--- src/rtl/status_handshake_tx.sv ---
// Four-phase status transmitter: latches a code, drives it SETUP_CYCLES before req, completes on ack return.
// Latency: send -> data after 2 cycles, req SETUP_CYCLES later; ack passes a 2-flop synchronizer.
// Backpressure: sends while busy overwrite the pending code (latest wins); STATUS_TX_RETRY_EN enables timeout retries.
module status_handshake_tx #(
    parameter int TIMEOUT_CYCLES = 1000,
    parameter int MAX_RETRIES    = 3,
    parameter int SETUP_CYCLES   = 2
) (
    input  logic       clk,
    input  logic       reset,
    input  logic [3:0] status_in,
    input  logic       send,
    input  logic       ack,
    output logic [3:0] data,
    output logic       req,
    output logic       busy,
    output logic       done,
    output logic       error
);

    localparam int TO_W = $clog2(TIMEOUT_CYCLES + 1);
    localparam int ST_W = (SETUP_CYCLES > 1) ? $clog2(SETUP_CYCLES) : 1;
    localparam logic [TO_W-1:0] TO_LAST = TO_W'(TIMEOUT_CYCLES - 1);
    localparam logic [TO_W-1:0] TO_MAX  = TO_W'(TIMEOUT_CYCLES);
    localparam logic [ST_W-1:0] ST_LAST = ST_W'(SETUP_CYCLES - 1);

`ifdef STATUS_TX_RETRY_EN
    localparam int RT_W = (MAX_RETRIES > 0) ? $clog2(MAX_RETRIES + 1) : 1;
    localparam logic [RT_W-1:0] RT_MAX = RT_W'(MAX_RETRIES);
    typedef enum logic [2:0] {IDLE, SETUP, REQ_HI, RELEASE, BACKOFF} state_t;
    logic [RT_W-1:0] retry_cnt;
`else
    typedef enum logic [2:0] {IDLE, SETUP, REQ_HI, RELEASE} state_t;
    logic unused_retries;
    assign unused_retries = (MAX_RETRIES != 0);
`endif

    state_t          state;
    logic            ack_m, ack_s;
    logic            pend_vld;
    logic [3:0]      pend_dat;
    logic [ST_W-1:0] setup_cnt;
    logic [TO_W-1:0] to_cnt;
    logic            next_vld;
    logic [3:0]      next_dat;

    // A send arriving in the same cycle a code is consumed takes precedence, so nothing is lost.
    assign next_vld = send | pend_vld;
    assign next_dat = send ? status_in : pend_dat;

    always_ff @(posedge clk or negedge reset) begin
        if (!reset) begin
            ack_m <= 1'b0;
            ack_s <= 1'b0;
        end else begin
            ack_m <= ack;
            ack_s <= ack_m;
        end
    end

    always_ff @(posedge clk or negedge reset) begin
        if (!reset) begin
            state     <= IDLE;
            data      <= 4'b0000;
            req       <= 1'b0;
            busy      <= 1'b0;
            done      <= 1'b0;
            error     <= 1'b0;
            pend_vld  <= 1'b0;
            pend_dat  <= 4'b0000;
            setup_cnt <= '0;
            to_cnt    <= '0;
`ifdef STATUS_TX_RETRY_EN
            retry_cnt <= '0;
`endif
        end else begin
            done  <= 1'b0;
            error <= 1'b0;
            busy  <= 1'b1;
            if (send) begin
                pend_dat <= status_in;
                pend_vld <= 1'b1;
            end
            case (state)
                IDLE: begin
                    busy <= next_vld;
                    if (pend_vld && !ack_s) begin
                        data      <= next_dat;
                        pend_vld  <= 1'b0;
                        setup_cnt <= '0;
                        state     <= SETUP;
`ifdef STATUS_TX_RETRY_EN
                        retry_cnt <= '0;
`endif
                    end
                end
                SETUP: begin
                    if (setup_cnt == ST_LAST) begin
                        req    <= 1'b1;
                        to_cnt <= '0;
                        state  <= REQ_HI;
                    end else begin
                        setup_cnt <= setup_cnt + 1'b1;
                    end
                end
                REQ_HI: begin
                    if (ack_s) begin
                        req    <= 1'b0;
                        to_cnt <= '0;
                        state  <= RELEASE;
`ifdef STATUS_TX_RETRY_EN
                        retry_cnt <= '0;
`endif
                    end else if (to_cnt == TO_LAST) begin
                        req <= 1'b0;
`ifdef STATUS_TX_RETRY_EN
                        if (retry_cnt != RT_MAX) begin
                            retry_cnt <= retry_cnt + 1'b1;
                            state     <= BACKOFF;
                        end else begin
                            retry_cnt <= '0;
                            error     <= 1'b1;
                            busy      <= next_vld;
                            state     <= IDLE;
                        end
`else
                        error <= 1'b1;
                        busy  <= next_vld;
                        state <= IDLE;
`endif
                    end else if (to_cnt != TO_MAX) begin
                        to_cnt <= to_cnt + 1'b1;
                    end
                end
                RELEASE: begin
                    if (!ack_s) begin
                        done <= 1'b1;
                        if (next_vld) begin
                            data      <= next_dat;
                            pend_vld  <= 1'b0;
                            setup_cnt <= '0;
                            state     <= SETUP;
                        end else begin
                            busy  <= 1'b0;
                            state <= IDLE;
                        end
                    end else if (to_cnt == TO_LAST) begin
                        // Receiver never released ack: drop the in-flight code, keep any newer one.
                        error <= 1'b1;
                        busy  <= next_vld;
                        state <= IDLE;
                    end else if (to_cnt != TO_MAX) begin
                        to_cnt <= to_cnt + 1'b1;
                    end
                end
`ifdef STATUS_TX_RETRY_EN
                BACKOFF: begin
                    if (!ack_s) begin
                        setup_cnt <= '0;
                        state     <= SETUP;
                    end
                end
`endif
                default: state <= IDLE;
            endcase
        end
    end

endmodule

--- config.mk ---
export PLATFORM = asap7
export DESIGN_NAME = status_handshake_tx
export DESIGN_NICKNAME = d
export VERILOG_FILES = /design/src/rtl/status_handshake_tx.sv
export SDC_FILE = /design/constraint.sdc
export NUM_CORES = 1
export LEC_CHECK = 0
export BUFFER_PORTS_ARGS = -buffer_cell BUFx2_ASAP7_75t_R
export CAP_MARGIN = 20
export CORE_MARGIN = 1.2
export CORE_UTILIZATION = 55
export CORNER = BC
export CTS_BUF_LIST = BUFx16f_ASAP7_75t_R
export CTS_CLUSTER_DIAMETER = 30
export DETAILED_ROUTE_END_ITERATION = 8
export PLACE_DENSITY = 0.85
export SLEW_MARGIN = 0
export SYNTH_ARGS = -nofsm -noshare
export SYNTH_HDL_FRONTEND = slang
export SYNTH_SLANG_ARGS = --single-unit
--- constraint.sdc ---
# times in ps, capacitances in fF
create_clock -name clk -period 330 [get_ports clk]
set_input_delay 16.5 -clock clk [delete_from_list [all_inputs] [get_ports clk]]
set_output_delay 16.5 -clock clk [all_outputs]
set_load 0.5 [all_outputs]
# == Yosys cells after proc, flatten, opt, wreduce, memory -nomap -nowiden ==
# Cells that the tools add are included.
# totals
n_memories,0
mem_bits_ro,0
latchBits,0
inputBits,8
mem_bits_rw,0
output_inout_bits,8
reg_bits,29
elab_cells,81
# classes
n_lt_le_gt_ge,0
addsub,2
bitwise_logic,1
shifts,0
muxes,43
reduce_logical,12
n_eq_ne,11
n_div,0
multipliers,0
# ops
op,count
2-to-1 mux 10 bit,5
one-hot mux 10 bit (3 select lines),1
2-to-1 mux 1 bit,21
2-to-1 mux 4 bit,4
2-to-1 mux 3 bit,5
one-hot mux 3 bit (4 select lines),1
"adder 10 x 1 -> 10 bit, second input constant",1
"equality test 10 bit, second input constant",1
"!= test 10 bit, second input constant",1
"!= test 2 bit, second input constant",5
one-hot mux 4 bit (2 select lines),1
AND reduction 4 bit,2
"equality test 3 x 2 -> 1 bit, second input constant",2
one-hot mux 1 bit (2 select lines),3
one-hot mux 1 bit (3 select lines),2
AND reduction 3 bit,2
nonzero test 3 bit,2
nonzero test 2 bit,2
"equality test 3 x 1 -> 1 bit, second input constant",1
zero test 3 bit,1
"!= test 3 bit, second input constant",1
AND reduction 2 bit,1
"adder 1 bit, second input constant",1
logical AND 1 bit,1
other kinds (2),2

# == Depth between registers and ports, before layout ==
# Gate-level depths: netlist of run 1.
# depth
ltp_word,5
mapped_depth,6
ltp_nobuf,5

# == Worst setup path after synthesis of run 1 ==
# OpenSTA, ideal clock, no wires.
# synth_path
path_kind,register -> register
from,register to_cnt[1]
to,register to_cnt[6]
n_path_buf,0
setup_ps,14.8
required_time_ps,315.2
stages_incl_launch_ff,6
path_slack_ps,156.9
arrival_time_ps,158.4
synth_period_minus_slack_ps,173.1
cell_sequence,DFFASRHQNx1 > OR4x1 > OR2x2 > AO21x1 > OAI21x1 > OA211x2
# synth_via
elab_chain_len,5
word_cells_on_any_way,8
cone_classes,1 x add/sub; 2 x eq/ne; 5 x mux
# synth_lines
item,line_no,rtl
from (decl),43,logic [TO_W-1:0] to_cnt;
from (signal assigned),132,to_cnt <= to_cnt + 1'b1;
from (signal assigned),153,to_cnt <= to_cnt + 1'b1;
adder 10 x 1 -> 10 bit or != test 10 bit (tied branches),-,
2-to-1 mux 10 bit,"131, 152",
2-to-1 mux 10 bit *,114,end else if (to_cnt == TO_LAST) begin
2-to-1 mux 10 bit (on tied branches),"136, 107",
one-hot mux 10 bit (3 select lines) *,84,case (state)
# Mark *: on every way between the ends. The rest lies on a longest branch, timed or not. The select of a mux whose other input is x is not followed.
# A chain may end at the register's enable or synchronous reset.

# == Worst setup path in the final report of run 1 ==
# layout_path
from,register state[0]
to,register to_cnt[8]
# layout_via
elab_chain_len,3
word_cells_on_any_way,8
cone_classes,5 x eq/ne; 1 x mux; 2 x reduce/logical
# layout_lines
item,line_no,rtl
from (decl),38,state_t state;
from (signal assigned),63,state <= IDLE;
from (signal assigned),91,state <= SETUP;
from (signal assigned),101,state <= REQ_HI;
equality test 3 x 1 -> 1 bit or equality test 3 x 2 -> 1 bit (tied branches),84,
!= test 2 bit (no source line) or nonzero test 3 bit (tied branches),-,
AND reduction 3 bit (no source line),-,
# Parallel ways exist; a longest one is shown, timed or not.

==> results of run 1 <==
[layer usage]
| metal | vias to the layer above | share of wire | global-route usage | routed length (um) |
|---|---|---|---|---|
| M1 | 532 | - | - | - |
| M2 | 788 | 0.35 | 0.1236 | 123 |
| M3 | 73 | 0.54 | 0.1308 | 186 |
| M4 | 15 | 0.072 | 0.01852 | 25 |
| M5 | 0 | 0.032 | 0.02042 | 11 |
| M6 | 0 | 0 | 0 | 0 |
| M7 | - | 0 | 0 | 0 |
[through the flow]
stage	hold WS, ps	total power, mW	instance area [um^2]	worst slack (ps)
global placement	17.66	0.3881	24.12	142.6
finish	0.6301	0.5216	25.28	129.6
floorplan	-0.4035	0.3656	22.15	156.9
detailed placement	17.71	0.3930	24.12	137.5
CTS	1.369	0.5231	25.28	130.8
global route	0.9477	0.5397	25.28	124.2
[worst max-delay path by stage]
stage                           end
final                     to_cnt[8]
after detailed placement  to_cnt[8]
after global placement    to_cnt[8]
after floorplan           to_cnt[6]
after global routing      to_cnt[8]
after CTS                 to_cnt[8]
[critical path: cells and delay by family, from the launching register on]
| family | cells | cell delay, ps |
|---|---|---|
| AOI/OAI and AO/OA | 2 | 60 |
| buffers and inverters | 1 | 26 |
| DFF | 1 | 66 |
| xor gates and xnor gates | 1 | 17 |
| and+or+nand+nor | 1 | 16 |
[cells by family (layout without fill, tap and decap cells)]
| group | Yosys count | after routing | share of synthesized area |
|---|---|---|---|
| other | 1 | 28 | 0.002086 |
| XOR/XNOR | 3 | 3 | 0.02434 |
| AND/OR/NAND/NOR | 38 | 38 | 0.1711 |
| buffers and inverters | 26 | 43 | 0.06606 |
| flip-flops | 28 | 28 | 0.5063 |
| AO/OA/AOI/OAI | 45 | 45 | 0.2302 |
[area by class of cell]
| cell class | count | area, um^2 | area share |
|---|---|---|---|
| Sequential cell | 28 | 10.61 | 0.4198 |
| Multi-Input combinational cell | 86 | 8.923 | 0.3529 |
| Tap cell | 44 | 1.283 | 0.05075 |
| Timing Repair Buffer | 17 | 1.239 | 0.04902 |
| Tie cell | 28 | 1.225 | 0.04844 |
| Inverter | 22 | 0.9769 | 0.03864 |
| Clock buffer | 3 | 0.9623 | 0.03806 |
| Clock inverter | 1 | 0.05832 | 0.002307 |
[report_power, final]
group | leakage [nW] | internal [mW] | switching (mW)
registers | 3.14 | 0.150 | 0.0352
clock network | 1.01 | 0.0841 | 0.0443
logic | 7.23 | 0.104 | 0.103
total | 11.4 | 0.339 | 0.183
[state kept, by name, indices dropped and copies added (netlist names)]
| register | flops |
|---|---|
| setup_cnt | 1 |
| busy | 1 |
| state | 2 |
| pend_dat | 4 |
| data | 4 |
| req | 1 |
| ack_s | 1 |
| ack_m | 1 |
| done | 1 |
| error | 1 |
| pend_vld | 1 |
| to_cnt | 10 |
[cells in the final DEF (no fill, tap or decap), types with 4 or more instances in the layout]
| cell type | count |
|---|---|
| AND2x2 | 7 |
| AND3x1 | 6 |
| AO21x1 | 17 |
| AOI21x1 | 4 |
| BUFx2 | 17 |
| DFFASRHQNx1 | 28 |
| INVx1 | 21 |
| NAND2x1 | 4 |
| NOR2x1 | 7 |
| OA211x2 | 4 |
| OA21x2 | 7 |
| OAI21x1 | 6 |
| TIEHIx1 | 28 |
[repair_timing]
action,4_1_cts,5_1_grt
setup endpoints to repair,0,0
endpoints found under the hold margin,1,0
hold buffers,2,0
==> metrics.yaml, run 1 <==
run_status:
  status: "finished, final reports clean"
clock_tree:
  cts_made_buffers: 3
  postCtsSetupRepairBufs: 0
  path_clk_slew_ps: 10
  insertion_delay_ps: 30
  cts_sinks: 28
  cts_tree: "done"
  cts-root-buf: "BUFx16f"
  cts_max_path_buffers: 2
  cts-resized-gates: 0
  h-tree-depth: 1
logic_synthesis:
  yosysWarnings: 1
  syn_inst: 141
  yosysTopAreaCellShare: 0.5063
  synth.most_common_cell: "DFFASRHQNx1"
  async_flop_share: 1.000
  synth_top_area_cell: "DFFASRHQNx1"
  ys_seq_area_frac: 0.5063
  syn_area_um2: 20.97
  synth_cell_types: 31
  yosys-top-cells-count: "28 x DFFASRHQNx1, 21 x INVx1, 17 x AO21x1"
  ys_top_cells_by_area: "DFFASRHQNx1 51%, AO21x1 7.1%, INVx1 4.4%"
  ys_ff_latch: 28
  synth_ff_type: "DFFASRHQNx1"
  synth.avg_cell_area_um2: 0.1487
global_routing:
  grt_max_degree: 29
  grt_pass1_vias: 1330
  gr-total-overflow: 0
  grt.total_usage: 0.06061
  grt_pass1_wl_um: 594
pwr:
  vdd_drop_max_mv: 7.428
  p_per_area_nw_per_um2: 20630
  leakagePower_nw: 11.38
routing:
  ant_nets: 0
  dr.pass1.iters: 2
  first_iter_violations: 25
  wl_per_cell_um: 1.515
  wl_um: 347
  num_vias: 1408
  viasPerCell: 6.148
  drc: 0
floorplan:
  die_h_um: 8.574
  start_util: 0.5784
  io_pins: 16
  die_w_um: 8.574
  rows: 22
  fp.dieArea_um2: 73.51
  fp.coreArea_um2: 36.25
setup_path:
  critPathCaptureType: "register"
  reg2reg_from: "state[0]"
  reg2reg_setup_slack_ps: 130
  worstRegToRegCells: 5
  critPathKind: "register to register"
  slowest_stage: "DFFASRHQNx1"
  critPathMaxFanout: 9
  cp_data_required_time_ps: 346
  reg2reg_to: "to_cnt[8]"
  max_stage_delay_ps: 66
  path_cells: "INVx1 -> AO21x1 -> AO211x2 -> XOR2x1 -> AND2x2"
  crit_path_start_kind: "register"
  crit_arrival_ps: 217
  critPathLaunch: "state[0]"
placement:
  gp_congestion: 0.4751
  dp.cells: 223
  portBuffers: 15
  hpwlAfterDp_um: 267.1
sta:
  grt_setup_unrepaired: "false"
  relSlewSlack: 0.7263
  finalSetupViolations: 0
  drv_slew: 0
  max_freq_mhz: 4990
  tns_ps: 0
  worst_pin_slew_ps: 87.59
  clock_skew_ps: 2.593
  layout_min_cycle_time_ps: 200.4
  period_share: 0.6073
  hold_violations: 0
worst_hold_path:
  hold_path_class: "input pin to asynchronous set/reset pin"
final_layout:
  fin_util: 0.6975
  syn2layout_area_growth_pct: 20.58
  fin_cells: 229
  diodes: 0
  nets: 194
  nFillCells: 169
  layout-drive-gt1-share: 0.2595
job:
  cap_violations: 0
Power figures use the tool's default switching activity.
==> run 2, diff against run 1 <==
CORE_UTILIZATION = 52   (was 55)
PLACE_DENSITY = 0.84   (was 0.85)
clock period = 163 ps   (was 330 ps; I/O delays follow)
==> metrics.yaml, run 2 (same netlist as run 1, synthesis figures left out) <==
setup_path:
  critPathLaunch: "to_cnt[3]"
  worst-path-stages: 5  # unchanged
  cp-endpoint: "to_cnt[6]"
  worstRegToRegCells: 5  # unchanged
  crit_path_start_kind: "register"
  path_buf_inv: 0  # -1
  cp_data_required_time_ps: 179  # -167 ps
  critPathKind: "register to register"
  slowest_stage: "DFFASRHQNx1"
  reg2reg_setup_slack_ps: -4  # -134 ps
  max_stage_delay_ps: 44  # -22 ps
  crit_arrival_ps: 183  # -34 ps
  reg2reg_from: "to_cnt[3]"
  path_delay_family: "simple AND/OR/NAND/NOR gates"
  critPathMaxFanout: 4  # -5
  critPathCaptureType: "register"
  reg2reg_to: "to_cnt[6]"
  path_cells: "OR4x1 -> OR2x2 -> AO21x2 -> OAI21x1 -> OA211x2"
worst_hold_path:
  hold_path_class: "input pin to asynchronous set/reset pin"
final_layout:
  largest_registers: "to_cnt (10), data (4), pend_dat (4)"
  diodes: 0  # unchanged
  regArea_um2: 10.61  # unchanged
  fin_cells: 267  # +17%
  multiInputGateArea_um2: 9.156  # +2.6%
  nets: 232  # +20%
  nFillCells: 166  # -1.8%
  largest_reg_flops: 10  # unchanged
  top_register: "to_cnt"
  syn2layout_area_growth_pct: 37.97
  final_cell_mix: "30 x BUFx3, 28 x DFFASRHQNx1, 28 x TIEHIx1, 23 x BUFx2, 19 x INVx1"
  layout-drive-gt1-share: 0.4215  # +0.1621
  final_common_cell: "BUFx3"
sta:
  finalSetupViolations: 7  # +7
  hold_violations: 0  # unchanged
  drv_slew: 0  # unchanged
  grt_setup_unrepaired: "true"
  relSlewSlack: 0.7241  # -0.002186
  max_freq_mhz: 5984  # +20%
  period_share: 1.025  # +0.4180
  setup_slack_ps: -4.111  # -133.7 ps
  clock_skew_ps: 2.011  # -0.5819 ps
  tns_ps: -15.96  # -15.96 ps
  layout_min_cycle_time_ps: 167.1  # -33.29 ps
  worst_pin_slew_ps: 88.29  # +0.6997 ps
routing:
  first_iter_violations: 50  # +100%
  dr.pass1.iters: 3  # +1
  ant_nets: 0  # unchanged
  m4_length_um: 40  # +60%
  viasPerCell: 6.169  # +0.33%
  num_vias: 1647  # +17%
  drt-m2-wl_um: 144  # +17%
  drc: 0  # unchanged
  wl_m3_um: 258  # +39%
  wl_per_cell_um: 1.700  # +12%
  wl_um: 454  # +31%
global_routing:
  gr-total-overflow: 0  # unchanged
  grt_pass1_wl_um: 712  # +20%
  grt_max_degree: 29  # unchanged
  grt.total_usage: 0.07185  # +0.01124
  grt_pass1_vias: 1479  # +11%
clock_tree:
  h-tree-depth: 1  # unchanged
  path_clk_slew_ps: 11  # about the same
  insertion_delay_ps: 30  # about the same
  cts-root-buf: "BUFx16f"
  cts_made_buffers: 3  # unchanged
  cts_sinks: 28  # unchanged
  cts_tree: "done"
  cts_max_path_buffers: 2  # unchanged
placement:
  dp.cells: 243  # +9.0%
  portBuffers: 15  # unchanged
  dp_slack_ps: -7.684  # -145.1 ps
  gp_congestion: 0.4931  # +3.8%
  hpwlAfterDp_um: 288.9  # +8.2%
floorplan:
  die_h_um: 8.749  # +2.0%
  fp.coreArea_um2: 37.21  # +2.7%
  die_w_um: 8.749  # +2.0%
  io_pins: 16  # unchanged
  fp.dieArea_um2: 76.55  # +4.1%
  start_util: 0.5635  # -0.01496
  rows: 22  # unchanged
pwr:
  vdd_drop_max_mv: 16.47  # +120%
  p_per_area_nw_per_um2: 43570  # +110%
  leakagePower_nw: 15.39  # +35%
  total_power_mw: 1.260  # +140%
run_status:
  violations: "setup timing"
  status: "complete, but fails checks"
job:
  cap_violations: 0  # unchanged
## run 2: changes by cell type in the layout (fill, tap and decap cells not counted), sizes merged
cell  previous run  this run
BUF             20        58
## run 2: how the worst min path moves through the flow
stage	from	to	slack [ps]	cells past startpoint
5_1_grt	status_in[0]	pend_dat[0]	4	3
2_1_floorplan	reset	ack_m	-9	0
4_1_cts	ack	ack_m	0.9	3
3_5_place_dp	ack	ack_m	9	1
3_3_place_gp	ack	ack_m	9	1
6_report	reset	to_cnt[8]	4	2
## run 2: where the power goes
part / leakage, nW / total [mW] / switching, mW / internal [mW]
combinational: 11.2 / 0.656 / 0.310 / 0.346
clock: 1.03 / 0.267 / 0.0958 / 0.172
sequential: 3.14 / 0.337 / 0.0329 / 0.304
## run 2: layout make-up
type / count / area share
timing repair buffer: 55 / 0.1588
tap: 44 / 0.04435
tie: 28 / 0.04234
inverter: 22 / 0.03528
multi-input combinational: 86 / 0.3165
clock inverter: 1 / 0.002520
clock buffer: 3 / 0.03327
sequential: 28 / 0.3669
## run 2: layer usage
metal | global-route usage | part of all wire | up-vias
M1 | - | - | 609
M2 | 0.1476 | 0.32 | 911
M3 | 0.1606 | 0.57 | 116
M4 | 0.01704 | 0.088 | 11
M5 | 0.02216 | 0.024 | 0
M6 | 0 | 0 | 0
M7 | 0 | 0 | -
## run 2: metrics by stage
step                utilization  hold WS, ps  area, um^2
finish                   0.7774        4.393       28.93
global route             0.7774        3.812       28.93
CTS                      0.7563       0.9244       28.14
detailed placement       0.6975        9.304       25.95
global placement         0.6975        9.333       25.95
floorplan                     -       -8.754       22.18
## run 2: repair_timing
action / CTS / global route
gates cloned: 0 / 0
setup buffers: 5 / 7
endpoints found under the hold margin: 33 / 1
setup endpoints to repair: 11 / 14
pin swaps: 6 / 12
hold buffers: 7 / 1
resized for setup: 4 / 4
==> run 3, diff against run 2 <==
REMOVE_ABC_BUFFERS = 1   (was unset)
SKIP_LAST_GASP = 1   (was unset)
SLEW_MARGIN = 10   (was 0)
==> metrics.yaml, run 3 (same netlist as run 1, synthesis figures left out) <==
run_status:
  status: "complete, but fails checks"
  violations: "hold timing, setup timing"
setup_path:
  reg2reg_setup_slack_ps: -4  # about the same
  reg2reg_to: "to_cnt[7]"
  crit_path_start_kind: "register"
  path_cells: "BUFx3 -> OR3x2 -> AO21x2 -> OAI21x1 -> AND3x1"
  max_stage_delay_ps: 46  # +2 ps
  worstRegToRegCells: 5  # unchanged
  critPathCaptureType: "register"
  cp_data_required_time_ps: 178  # about the same
  path_buf_inv: 1  # +1
  reg2reg_from: "state[0]"
  critPathMaxFanout: 5  # +1
  slowest_stage: "DFFASRHQNx1"
  crit_arrival_ps: 182  # about the same
  path_delay_family: "simple AND/OR/NAND/NOR gates"
  critPathKind: "register to register"
pwr:
  p_int_uw: 838.6  # +2.1%
  total_power_mw: 1.265  # +0.41%
  seqPwrFrac: 0.268  # about the same
  p_sw_frac: 0.3373  # -0.01103
  leakagePower_nw: 16.07  # +4.4%
  p_per_area_nw_per_um2: 43290  # -0.65%
  p_clk_frac: 0.209  # -0.003
  vdd_drop_max_mv: 17.17  # +4.3%
  p_comb_frac: 0.523  # +0.002
  netSwitchingPower_uw: 426.8  # -2.8%
final_layout:
  fin_util: 0.7857  # +0.008229
  syn2layout_area_growth_pct: 39.43
  final_cell_mix: "34 x BUFx3, 28 x DFFASRHQNx1, 28 x TIEHIx1, 22 x BUFx2, 21 x INVx1"
  nets: 236  # +1.7%
  largest_reg_flops: 10  # unchanged
  diodes: 0  # unchanged
  fin_area_um2: 29.23  # +1.1%
  layout-drive-gt1-share: 0.4141  # -0.007428
  top_register: "to_cnt"
  largest_registers: "to_cnt (10), data (4), pend_dat (4)"
  final_common_cell: "BUFx3"
routing:
  drt-m2-wl_um: 152  # +5.6%
  dr.pass1.iters: 3  # unchanged
  wl_m3_um: 206  # -20%
  wl_per_cell_um: 1.509  # -11%
  first_iter_violations: 45  # -10%
  wl_um: 409  # -9.9%
  ant_nets: 0  # unchanged
  num_vias: 1657  # +0.61%
  m4_length_um: 38  # -5.0%
  viasPerCell: 6.114  # -0.88%
  drc: 0  # unchanged
clock_tree:
  cts_tree: "done"
  cts_sinks: 28  # unchanged
  path_clk_slew_ps: 10  # about the same
  cts_max_path_buffers: 2  # unchanged
  cts_made_buffers: 3  # unchanged
  cts-root-buf: "BUFx16f"
  insertion_delay_ps: 30  # about the same
  h-tree-depth: 1  # unchanged
sta:
  relSlewSlack: 0.6976  # -0.02645
  layout_min_cycle_time_ps: 167.2  # +0.1060 ps
  clock_skew_ps: 1.955  # -0.05634 ps
  drv_slew: 0  # unchanged
  setup_slack_ps: -4.217  # -0.1060 ps
  hold_violations: 1  # +1
  finalSetupViolations: 3  # -4
  max_freq_mhz: 5980  # about the same
  hold_slack_ps: -0.2774  # -4.670 ps
  grt_setup_unrepaired: "true"
  worst_pin_slew_ps: 96.76  # +8.464 ps
  period_share: 1.026  # about the same
job:
  cap_violations: 0  # unchanged
floorplan:
  die_w_um: 8.749  # unchanged
  rows: 22  # unchanged
  fp.dieArea_um2: 76.55  # unchanged
  fp.coreArea_um2: 37.21  # unchanged
  start_util: 0.5635  # unchanged
  io_pins: 16  # unchanged
  die_h_um: 8.749  # unchanged
placement:
  gp_congestion: 0.4869  # -1.3%
  placed_cell_area_um2: 26.59  # +2.5%
  hpwlAfterDp_um: 290.3  # +0.48%
  portBuffers: 15  # unchanged
  dp_slack_ps: -3.832  # +3.852 ps
global_routing:
  gr-total-overflow: 0  # unchanged
  grt.total_usage: 0.06753  # -0.004316
  grt_max_degree: 29  # unchanged
  grt_pass1_wl_um: 685  # -3.8%
  grt_pass1_vias: 1525  # +3.1%
worst_hold_path:
  hold_path_class: "input pin to asynchronous set/reset pin"
## run 3: cell types whose count changed in the layout (fill, tap and decap cells not counted)
cell	change
BUFx2	-1
BUFx3	+4
BUFx6f	+1
INVx1	+2
INVx2	-1
INVx3	-1
NOR2x1	+1
NOR2x2	-1
OR3x1	+1
OR3x2	-1
## run 3: how the worst max path moves through the flow
stage / cells after the start / end / start
floorplan: 5 / to_cnt[8] / state[0]
global placement: 5 / to_cnt[0] / to_cnt[6]
detailed placement: 5 / to_cnt[0] / to_cnt[6]
CTS: 5 / to_cnt[7] / state[0]
global route: 5 / to_cnt[6] / state[0]
finish: 5 / to_cnt[7] / state[0]
## run 3: cell type report
| type | count | area, um^2 |
|---|---|---|
| inverter | 22 | 0.9769 |
| fill | 153 | 7.975 |
| tap | 44 | 1.283 |
| timing repair buffer | 59 | 5.016 |
| sequential | 28 | 10.61 |
| multi-input combinational | 86 | 9.083 |
| tie | 28 | 1.225 |
| clock buffer | 3 | 0.9623 |
| clock inverter | 1 | 0.07290 |
## run 3: timing repair
item                                    CTS  global route
hold buffers                              7             0
endpoints found under the hold margin    33             0
pin swaps                                 8            13
resized for setup                         3             3
setup buffers                             5             5
endpoints found under the setup margin    8            14
## run 3: per-layer routing
layer  GRT usage  part of all wire
M3        0.1429              0.50
M5       0.02105             0.029
M7             0                 0
M6             0                 0
M4       0.01491             0.093
M2        0.1489              0.37
## run 3: power groups by stage
| stage | sequential, mW | combinational [mW] | clock [mW] |
|---|---|---|---|
| floorplan | 0.370 | 0.345 | 0 |
| global placement | 0.340 | 0.571 | 0 |
| detailed placement | 0.342 | 0.578 | 0 |
| CTS | 0.338 | 0.615 | 0.267 |
| global route | 0.341 | 0.689 | 0.271 |
| finish | 0.339 | 0.662 | 0.264 |
## run 3: stage by stage
| step | cells | TNS [ps] |
|---|---|---|
| global route | 271 | -37.06 |
| detailed placement | 250 | -13.93 |
| finish | 271 | -11.25 |
| CTS | 266 | -3.447 |
| global placement | 250 | -4.061 |
| floorplan | 164 | -129.8 |
## run 3: worst register-to-register path: stages (launching register included)
cell	delay (ps)
DFFASRHQNx1	46
BUFx3	21
OR3x2	31
AO21x2	25
OAI21x1	11
AND3x1	19
